**config.mk**
```make
export PLATFORM = asap7
export DESIGN_NAME = sar_result_avg
export DESIGN_NICKNAME = d
export VERILOG_FILES = /design/src/rtl/sar_pkg.sv /design/src/rtl/sar_avg_outreg.sv /design/src/rtl/sar_result_avg.sv
export SDC_FILE = /design/constraint.sdc
export NUM_CORES = 1
export LEC_CHECK = 0
export BUFFER_PORTS_ARGS = -buffer_cell BUFx2_ASAP7_75t_R
export CORE_ASPECT_RATIO = 2
export CORE_MARGIN = 1
export CORE_UTILIZATION = 47
export CORNER = BC
export CTS_CLUSTER_DIAMETER = 25
export CTS_CLUSTER_SIZE = 24
export DETAILED_ROUTE_END_ITERATION = 8
export PLACE_DENSITY = 0.66
export REMOVE_ABC_BUFFERS = 1
export SLEW_MARGIN = 20
export SYNTH_ARGS = -nofsm -noshare
export SYNTH_HDL_FRONTEND = slang
export SYNTH_SLANG_ARGS = --single-unit
export TNS_END_PERCENT = 100
```
**constraint.sdc**
```tcl
# times in ps, capacitances in fF
create_clock -name clk -period 590 [get_ports clk]
set_input_delay 59 -clock clk [delete_from_list [all_inputs] [get_ports clk]]
set_output_delay 59 -clock clk [all_outputs]
set_load 1 [all_outputs]
```
**src/rtl/sar_pkg.sv**
```systemverilog
// Shared definitions for the SAR result averaging stage: default widths,
// FSM state encoding and the averaging-exponent clamp.
package sar_pkg;

  localparam int SAR_DW     = 8;
  localparam int SAR_MAXLOG = 4;

  typedef enum logic {IDLE, ACC} sar_avg_state_t;

  // Requested exponents above the supported maximum fall back to the maximum.
  function automatic logic [2:0] clamp_log2(input logic [2:0] req,
                                            input logic [2:0] maxlog);
    if (req > maxlog) return maxlog;
    return req;
  endfunction

endpackage

```
**src/rtl/sar_avg_outreg.sv**
```systemverilog
// One-deep valid/ready output register for averaged words, with a sticky
// overrun flag raised when a new word arrives while the held one is stalled.
module sar_avg_outreg
  import sar_pkg::*;
#(
  parameter int DW = SAR_DW
) (
  input  logic          clk,
  input  logic          rst,
  input  logic          load,
  input  logic [DW-1:0] load_data,
  input  logic          out_ready,
  input  logic          clr_ovr,
  output logic          out_valid,
  output logic [DW-1:0] out_data,
  output logic          overrun
);

  // Handshake: a word moves when out_valid && out_ready in the same cycle;
  // while out_valid is high and out_ready low, out_data is held unchanged.
  logic can_load;
  logic drop;

  assign can_load = !out_valid || out_ready;
  assign drop     = load && !can_load;

  always_ff @(posedge clk) begin
    if (rst) begin
      out_valid <= 1'b0;
      out_data  <= '0;
      overrun   <= 1'b0;
    end else begin
      if (load && can_load) begin
        out_valid <= 1'b1;
        out_data  <= load_data;
      end else if (out_valid && out_ready) begin
        out_valid <= 1'b0;
      end
      // A drop in the same cycle as a clear keeps the flag set.
      if (drop)         overrun <= 1'b1;
      else if (clr_ovr) overrun <= 1'b0;
    end
  end

endmodule

```
**src/rtl/sar_result_avg.sv**
```systemverilog
// Averages 2^L consecutive SAR conversion results into one rounded, saturated
// DW-bit word and hands it to a valid/ready output register.
module sar_result_avg
  import sar_pkg::*;
#(
  parameter int DW     = SAR_DW,
  parameter int MAXLOG = SAR_MAXLOG
) (
  input  logic          clk,
  input  logic          rst,
  input  logic          en,
  input  logic [2:0]    avg_log2,
  input  logic          in_valid,
  input  logic [DW-1:0] in_data,
  output logic          out_valid,
  input  logic          out_ready,
  output logic [DW-1:0] out_data,
  output logic          overrun,
  input  logic          clr_ovr
);

  localparam int AW = DW + MAXLOG;
  localparam logic [MAXLOG:0] CNT_ONE = {{MAXLOG{1'b0}}, 1'b1};
  localparam logic [AW:0]     SUM_ONE = {{AW{1'b0}}, 1'b1};
  localparam logic [2:0]      MAXLOG_3 = 3'(MAXLOG);

  sar_avg_state_t state, state_next;
  logic [AW-1:0]  acc, acc_next;
  logic [MAXLOG:0] cnt, cnt_next, cnt_last;
  logic [2:0]     l_q, l_next;
  logic           win_done;

  logic [AW:0]    sum, bias, rounded, shifted;
  logic [DW-1:0]  res;

  assign cnt_last = (CNT_ONE << l_q) - CNT_ONE;

  // Rounding adds half an LSB of the result (nothing when L=0).
  always_comb begin
    sum     = {1'b0, acc} + {{(MAXLOG + 1){1'b0}}, in_data};
    bias    = (SUM_ONE << l_q) >> 1;
    rounded = sum + bias;
    shifted = rounded >> l_q;
    res     = (|shifted[AW:DW]) ? {DW{1'b1}} : shifted[DW-1:0];
  end

  always_comb begin
    state_next = state;
    acc_next   = acc;
    cnt_next   = cnt;
    l_next     = l_q;
    win_done   = 1'b0;
    case (state)
      IDLE: begin
        if (en) begin
          state_next = ACC;
          l_next     = clamp_log2(avg_log2, MAXLOG_3);
          acc_next   = '0;
          cnt_next   = '0;
        end
      end
      ACC: begin
        if (!en) begin
          state_next = IDLE;
          acc_next   = '0;
          cnt_next   = '0;
        end else if (in_valid) begin
          if (cnt == cnt_last) begin
            win_done = 1'b1;
            acc_next = '0;
            cnt_next = '0;
            l_next   = clamp_log2(avg_log2, MAXLOG_3);
          end else begin
            acc_next = sum[AW-1:0];
            cnt_next = cnt + CNT_ONE;
          end
        end
      end
      default: state_next = IDLE;
    endcase
  end

  always_ff @(posedge clk) begin
    if (rst) begin
      state <= IDLE;
      acc   <= '0;
      cnt   <= '0;
      l_q   <= '0;
    end else begin
      state <= state_next;
      acc   <= acc_next;
      cnt   <= cnt_next;
      l_q   <= l_next;
    end
  end

  sar_avg_outreg #(.DW(DW)) u_outreg (
    .clk       (clk),
    .rst       (rst),
    .load      (win_done),
    .load_data (res),
    .out_ready (out_ready),
    .clr_ovr   (clr_ovr),
    .out_valid (out_valid),
    .out_data  (out_data),
    .overrun   (overrun)
  );

endmodule

```
== Word-level counts from Yosys, hierarchy flattened ==
Index checks and enable logic that the tools add are counted.

* Register bits after elaboration: 31
* Input bits: 17
* Output and inout bits: 10

* $add $sub $neg: 4
* Order comparisons: 1
* Equal/unequal tests: 6
* Shifts and indexed selects: 3
* Muxes and demuxes: 35
* Bitwise operators: 1
* Reductions and logical operators: 11

{| class="wikitable"
|+ Operators with widths
! operator !! number
|-
| 2-to-1 mux 12 bit || 4
|-
| case mux 12 bit (2 select lines) || 1
|-
| 2-to-1 mux 3 bit || 7
|-
| 2-to-1 mux 5 bit || 4
|-
| 2-to-1 mux 1 bit || 16
|-
| adder 12 x 8 -> 13 bit || 1
|-
| adder 13 x 12 -> 13 bit || 1
|-
| left shift 1 x 3 -> 13 bit (first input constant) || 1
|-
| >> shifter 13 x 3 -> 13 bit || 1
|-
| case mux 5 bit (2 select lines) || 1
|-
| 2-to-1 mux 8 bit || 1
|-
| inequality test 2 bit (second input constant) || 3
|-
| case mux 3 bit (2 select lines) || 1
|-
| adder 5 x 1 -> 5 bit (second input constant) || 1
|-
| equality test 5 bit || 1
|-
| OR reduction 5 bit || 1
|-
| left shift 1 x 3 -> 5 bit (first input constant) || 1
|-
| subtractor 5 x 1 -> 5 bit (second input constant) || 1
|-
| AND reduction 4 bit || 1
|-
| nonzero test 2 bit || 2
|-
| > comparator 3 bit (second input constant) || 1
|-
| logical AND 1 bit || 3
|-
| inequality test 3 bit (second input constant) || 1
|-
| zero test 1 bit || 2
|-
| other kinds (4) || 4
|}

== Depth between registers and ports, before layout ==
Gate-level depths: netlist (run 1).

* Word-level depth: 12
* Mapped depth: 16

== Hierarchy ==
From an unflattened synthesis (run 1), not the netlist that was laid out.

* Cells, all modules: 432
* Area total of the unflattened synthesis: 50.432 µm²

{| class="wikitable"
|+ By module, submodules not included
! module !! instances !! cells an instance !! area each (µm²)
|-
| sar_result_avg || 1 || 387 || 44.600
|-
| sar_avg_outreg || 1 || 45 || 5.832
|}

== Worst setup path before layout (run 1) ==
No wires, ideal clock.

* Kind: reg-to-reg
* From: reg l_q[0]
* To: reg u_outreg.out_data[1]
* Setup time: 15.1 ps
* Arrival: 424.6 ps
* Required time: 574.9 ps
* Slack: 150.2 ps
* Stages on the path, launching flop included: 16
* Clock period less this slack: 439.8 ps
* Path through: DFFHQNx1 > BUFx2 > BUFx2 > BUFx2 > AND3x1 > FAx1 > FAx1 > OA31x2 > OA31x2 > AOI221x1 > OR5x1 > OR3x1 > OA211x2 > OA211x2 > NAND2x2 > AO211x2

* Longest elaborated chain between the ends: 8

{| class="wikitable"
|+ Ends and longest elaborated chain
! element !! line !! RTL
|-
| start: declaration || sar_result_avg.sv:30 || <nowiki>logic [2:0] l_q, l_next;</nowiki>
|-
| start signal: assignment || sar_result_avg.sv:93 || <nowiki>l_q <= l_next;</nowiki>
|-
| branches (longest 8 deep; another with adder 13 x 12 -> 13 bit) || -- ||
|-
| end signal: assignment || sar_avg_outreg.sv:35 || <nowiki>out_data <= load_data;</nowiki>
|-
| end: declaration || sar_avg_outreg.sv:15 || <nowiki>output logic [DW-1:0] out_data,</nowiki>
|}

Parallel ways; which one is timed is not known.
A chain may end at the register's enable or synchronous reset.

== Final worst setup path (run 1) ==
* From: reg acc[0]
* To: reg u_outreg.out_data[1]

* Longest elaborated chain between the ends: 5

{| class="wikitable"
|+ Ends and longest elaborated chain
! element !! line !! RTL
|-
| start: declaration || sar_result_avg.sv:28 || <nowiki>logic [AW-1:0] acc, acc_next;</nowiki>
|-
| start signal: assignment || sar_result_avg.sv:91 || <nowiki>acc <= acc_next;</nowiki>
|-
| adder 12 x 8 -> 13 bit * || sar_result_avg.sv:40 || <nowiki>sum = {1'b0, acc} + {{(MAXLOG + 1){1'b0}}, in_data};</nowiki>
|-
| adder 13 x 12 -> 13 bit * || sar_result_avg.sv:42 || <nowiki>rounded = sum + bias;</nowiki>
|-
| >> shifter 13 x 3 -> 13 bit * || sar_result_avg.sv:43 || <nowiki>shifted = rounded >> l_q;</nowiki>
|-
| OR reduction 5 bit || sar_result_avg.sv:44 || <nowiki>res = (|shifted[AW:DW]) ? {DW{1'b1}} : shifted[DW-1:0];</nowiki>
|-
| 2-to-1 mux 8 bit * || sar_result_avg.sv:44 ||
|}

Every way passes the cells marked *; elsewhere a longest branch is shown, timed or not.

==> metrics.cfg, run 1 <==
[sta]
min_period_over_period_pct=76.7
finalMaxSlewViolations=0
final_hold_viol_count=0
setup_tns_ps=0
fin_crit_ps=452
setup_viol=0
finalClockSkew_ps=2.22
rsz0062_at_grt=no
tightest_slew_ps=137
relSlewSlack_pct=57.3
max_freq_mhz=2210

[clock_tree]
cts_tree=built
holdBufCountCts=0
h-tree-depth=2
path_clk_slew_ps=16
cts_max_path_buffers=2
clock-sinks=31
root_buffer=BUFx4
clk-insertion-delay-late_ps=42
postCtsSetupBuffers=0
cts_resized=0
numCtsBuffers=5

[critical_path]
cp_cell_sequence=INVx1 > AND2x2 > FAx1 > INVx1 > FAx1 > FAx1 > OA31x2 > OA31x2 > AOI221x1 > OR4x1 > OA211x2 > OA21x2 > OA211x2 > NAND2x2 > AO211x2
worst_setup_path_end_kind=register
cp.arrival_ps=488
worstSetupStartpointType=register
rr_startpoint=acc[0]
cp_common_cell=FAx1
critical_path_required_ps=625
cp_slowest_cell=OR4x1
reg2reg_depth=15
slowest_delay_ps=48
critPathMaxFanout=9
setup.worst_path.class=register to register
reg2reg_slack_ps=138
timing.rr.end=u_outreg.out_data[1]
crit_path_start=acc[0]
endpoint=u_outreg.out_data[1]

[finish]
final_core_utilization_pct=51.8
nFillCells=648
drive_gt1_share_pct=41.7
final_nets=485
antenna_cells=0
syn_to_final_growth_pct=8.41

[floorplan]
start_util_pct=47.8
die_h_um=16.9
die_x_um=9.47
num_rows=55
dieArea_um2=161
core_area_um2=110
pin_count=27

[drt]
viasPerCell=6.85
drt-wirelength-per-cell_um=1.73
via_count=3938
postRouteWirelength_um=996
ant_nets=0
first_iter_violations=116
drc=0
firstDrtPassIters=4

[placed_design]
dp_hpwl_um=762
gp_congestion=0.556
portBuffers=26

[power]
ir_drop_uv=1180
powerDensity_nw_per_um2=4100
power_mw=0.234
p_leak_nw=37.3

[synthesis]
seq_area_frac_synth_pct=17.2
postSynthCellCount=453
yosys-top-cells-area=DFFHQNx1, AND2x2, NAND2x1, OA211x2, OA21x2
synth_area_um2=52.5
synth-seq-cells=31
ys.warnings.count=1
yosysUniqueCellTypes=46
synth_top_area_share_pct=17.2
synth_top_cell_by_area=DFFHQNx1
synth.avg_cell_area_um2=0.116

[run]
maxCapViolations=0

[global_route]
grt_pass1_wl_mm=1.64
grt_pass1_vias=3682
grt_max_degree=33
grt-ovfl-total=0
grtUsageTotal_pct=7.84

[hold_path]
min_path_type=input pin to register
whs_path_depth=3

[outcome]
outcome=finished clean

## final cells by class
type                    instances  area (um2)  share of cell area [%]
repair buffers                 32        2.42                    4.25
multi-input cells             347        39.2                    68.9
flip-flops and latches         31        9.04                    15.9
inverters                      48        2.19                    3.84
clock buffers                   7       0.860                    1.51
well taps                     110        3.21                    5.63
## cells in the final DEF (no fill, tap or decap), types with 6 or more instances in the layout
| cell type | instances |
|---|---|
| AND3x1 | 17 |
| DFFHQNx1 | 31 |
| BUFx2 | 26 |
| OA31x2 | 7 |
| BUFx3 | 6 |
| AOI21x1 | 12 |
| AO21x1 | 27 |
| OA211x2 | 24 |
| NOR2x1 | 14 |
| OR4x1 | 6 |
| OR3x1 | 27 |
| OAI22x1 | 10 |
| NAND2x1 | 35 |
| OA21x2 | 27 |
| INVx1 | 44 |
| AND2x2 | 38 |
| OR2x2 | 14 |
| OAI21x1 | 6 |
| AND4x1 | 7 |
| XNOR2x2 | 16 |
## routing by layer
metal	track usage, %	routed length, um
M7	0	0
M6	0	0
M5	1.74	19
M4	1.60	61
M3	17.9	543
M2	16.3	371
## through the flow
step                cell area (um2)  setup slack (ps)  std cells  hold WS [ps]
finish                         56.9               138        575          33.0
global route                   56.9               124        575          31.6
CTS                            56.9               139        575          32.9
detailed placement             56.1               119        568          41.5
global placement               56.1               122        568          41.3
floorplan                      50.4              91.0        426          39.5
## worst max-delay path, delay by kind of cell (launching register included)
kind	cells	cell delay [ps]
simple gates	3	83
flops	1	48
buf+inv	2	35
fa+ha+maj	3	107
compound gates	7	170
## cells in the mapped netlist (all sizes together)
| cell type | count |
|---|---|
| MAJ | 5 |
| OAI21 | 6 |
| AND2 | 38 |
| INV | 48 |
| NAND2 | 36 |
| XNOR2 | 17 |
| OR4 | 6 |
| OAI22 | 10 |
| OA33 | 1 |
| AO22 | 2 |
| XOR2 | 5 |
| AO222 | 3 |
| OA21 | 27 |
| NAND3 | 5 |
| AND4 | 7 |
| AO221 | 5 |
| OR3 | 28 |
| AOI211 | 4 |
| DFFHQN | 31 |
| OA22 | 2 |
| AOI21 | 12 |
| AND5 | 1 |
| AO21 | 27 |
| OR5 | 1 |
| AO31 | 1 |
| NOR3 | 4 |
| FA | 3 |
| AOI221 | 3 |
| OA31 | 7 |
| AO211 | 4 |
| AO32 | 4 |
| OR2 | 14 |
| NOR2 | 14 |
| AOI22 | 2 |
| OA222 | 1 |
| OA211 | 24 |
| AND3 | 18 |
| BUF | 27 |
## how the worst min path moves through the flow
| stage | slack, ps | end | from |
|---|---|---|---|
| after floorplan | 40 | cnt[0] | cnt[0] |
| after global placement | 41 | cnt[0] | cnt[0] |
| after detailed placement | 41 | cnt[0] | cnt[0] |
| after CTS | 33 | u_outreg.overrun | clr_ovr |
| after global routing | 32 | u_outreg.overrun | clr_ovr |
| final | 33 | u_outreg.overrun | clr_ovr |
## logic make-up after synthesis
logic type      synth area share (%)
simple gates                    30.5
compound gates                  35.0
buf+inv                         8.11
flops                           17.2
xor+xnor                        6.75
fa+ha+maj                       2.42
## registers in the layout (all words and copies together), names as in the netlist
register and count:
acc 12, cnt 5, l_q 3, state 1, u_outreg.out_data 8, u_outreg.out_valid 1, u_outreg.overrun 1
## power by group
part | total [mW] | internal [mW] | switching, mW | leakage, nW
registers | 0.0872 | 0.0846 | 0.00264 | 5.09
logic | 0.0822 | 0.0402 | 0.0419 | 31.5
clock network | 0.0643 | 0.0357 | 0.0286 | 0.696
total | 0.234 | 0.161 | 0.0731 | 37.3
(Power assumes the default switching activity.)
==> run 2: changes to the inputs <==
==> constraint.sdc (replaced) <==
# times in ps, capacitances in fF
create_clock -name clk -period 419 [get_ports clk]
set_input_delay 41.9 -clock clk [delete_from_list [all_inputs] [get_ports clk]]
set_output_delay 41.9 -clock clk [all_outputs]
set_load 1 [all_outputs]
==> run 2 against run 1 <==
Clock power up 49%. Maximum frequency up 12%. Cell count up 3.8%. Clock skew about the same. Routed wire length up 4.9%. Combinational power up 42%. Die area unchanged. Power up 44%.
==> metrics.cfg, run 2 (same netlist as run 1, synthesis figures left out) <==
[clock_tree]
cts_max_path_buffers=2
h-tree-depth=2
clk-insertion-delay-late_ps=42
clock-sinks=31
cts_tree=built
numCtsBuffers=5
root_buffer=BUFx4
path_clk_slew_ps=16
holdBufCountCts=0

[placed_design]
place_ws_ps=-9.78
portBuffers=26
dp_cells=588
gp_congestion=0.551
place_area_um2=57.8
dp_hpwl_um=814

[finish]
final_cell_mix=INVx1, AND2x2, NAND2x1, DFFHQNx1
largestRegisters=acc (12), u_outreg.out_data (8), cnt (5)
finalNonFillerCells=597
largest_reg_flops=12
drive_gt1_share_pct=44.6
antenna_cells=0
syn_to_final_growth_pct=12.1
nFillCells=631
final_common_cell=INVx1
regMostFlops=acc
final_nets=506
multi_input_area_um2=39.2
seq_area_um2=9.04
finalInstanceArea_um2=58.9

[sta]
finalMaxSlewViolations=0
setup_tns_ps=0
finalWorstSetupSlack_ps=14.9
fin_crit_ps=404
finalClockSkew_ps=2.26
setup_viol=0
tightest_slew_ps=118
relSlewSlack_pct=63.1
min_period_over_period_pct=96.4
max_freq_mhz=2470
final_hold_viol_count=0
rsz0062_at_grt=no

[floorplan]
dieArea_um2=161
core_area_um2=110
die_x_um=9.47
pin_count=27
num_rows=55
start_util_pct=47.8
die_h_um=16.9

[global_route]
grt_max_degree=28
grt_pass1_vias=3853
grtUsageTotal_pct=8.25
grt-ovfl-total=0
grt_pass1_wl_mm=1.73

[critical_path]
cp_common_cell=FAx1
crit_cells=15
crit_path_start=acc[0]
cp_cell_sequence=INVx1 > AND2x2 > FAx1 > INVx1 > FAx1 > FAx1 > OA31x2 > OA31x2 > AOI221x1 > OR4x2 > OA211x2 > OA21x2 > OA211x2 > NAND2x2 > AO211x2
slowest_delay_ps=44
critical_path_required_ps=454
reg2reg_slack_ps=15
timing.rr.end=u_outreg.out_data[1]
cp.arrival_ps=439
endpoint=u_outreg.out_data[1]
setup.worst_path.class=register to register
cp_slowest_cell=OR4x2
worst_setup_path_end_kind=register
crit_buf_inv=2
worstSetupStartpointType=register
reg2reg_depth=15
critPathMaxFanout=7
rr_startpoint=acc[0]
crit_family=compound AO/OA/AOI/OAI gates

[drt]
first_iter_violations=74
drt-wirelength-per-cell_um=1.75
firstDrtPassIters=5
drc=0
wl_m4_um=51
ant_nets=0
drt-m2-wl_um=389
via_count=4032
routed-wl-m3_um=581
viasPerCell=6.75
postRouteWirelength_mm=1.05

[power]
p_leak_nw=40.0
power_mw=0.336
ir_drop_uv=1370
powerDensity_nw_per_um2=5720

[run]
maxCapViolations=0

[outcome]
outcome=finished clean

[hold_path]
min_path_type=input pin to register

-- run 2: cell count changes in the layout (fill, tap and decap cells not counted), sizes merged --
cell / delta
BUF: +21
INV: +1
-- run 2: worst min-delay path, delay by kind of cell --
kind	cells	cell delay, ps
simple gates	1	13
compound gates	1	5
buf+inv	1	10
-- run 2: through the flow --
stage,hold slack [ps],util (%)
after CTS,15.1,53.5
after global placement,41.2,52.6
after global routing,14.3,53.6
final,15.6,53.6
after floorplan,36.6,-
after detailed placement,42.0,52.6
-- run 2: worst min-delay path by stage --
stage               cells past startpoint    start  slack [ps]               end
global placement                        1   cnt[0]          41            cnt[0]
finish                                  3  clr_ovr          16  u_outreg.overrun
global route                            3  clr_ovr          14  u_outreg.overrun
CTS                                     3  clr_ovr          15  u_outreg.overrun
floorplan                               1      rst          37            acc[0]
detailed placement                      1   cnt[0]          42            cnt[0]
-- run 2: final cells by class --
| type | count | area share, % |
|---|---|---|
| timing repair buffer | 53 | 7.23 |
| multi-input combinational | 347 | 66.7 |
| sequential | 31 | 15.4 |
| inverter | 48 | 3.72 |
| tap | 110 | 5.45 |
| clock inverter | 1 | 0.124 |
| clock buffer | 7 | 1.46 |
-- run 2: power by group --
part	internal (mW)	switching (mW)	leakage, nW
clock network	0.0515	0.0443	0.745
logic	0.0583	0.0588	34.2
registers	0.119	0.00455	5.09
total	0.229	0.108	40.0
-- run 2: timing repair --
item	CTS	global route
gates resized for setup	0	1
endpoints found under the setup margin	0	8
setup buffers	0	1
-- run 2: metal layers --
metal / global-route usage, % / up-vias / share of wire (%)
M7: 0 / - / 0
M4: 1.47 / 21 / 4.9
M5: 2.03 / 0 / 2.1
M2: 17.1 / 2198 / 37
M1: - / 1674 / -
M3: 18.9 / 139 / 56
M6: 0 / 0 / 0
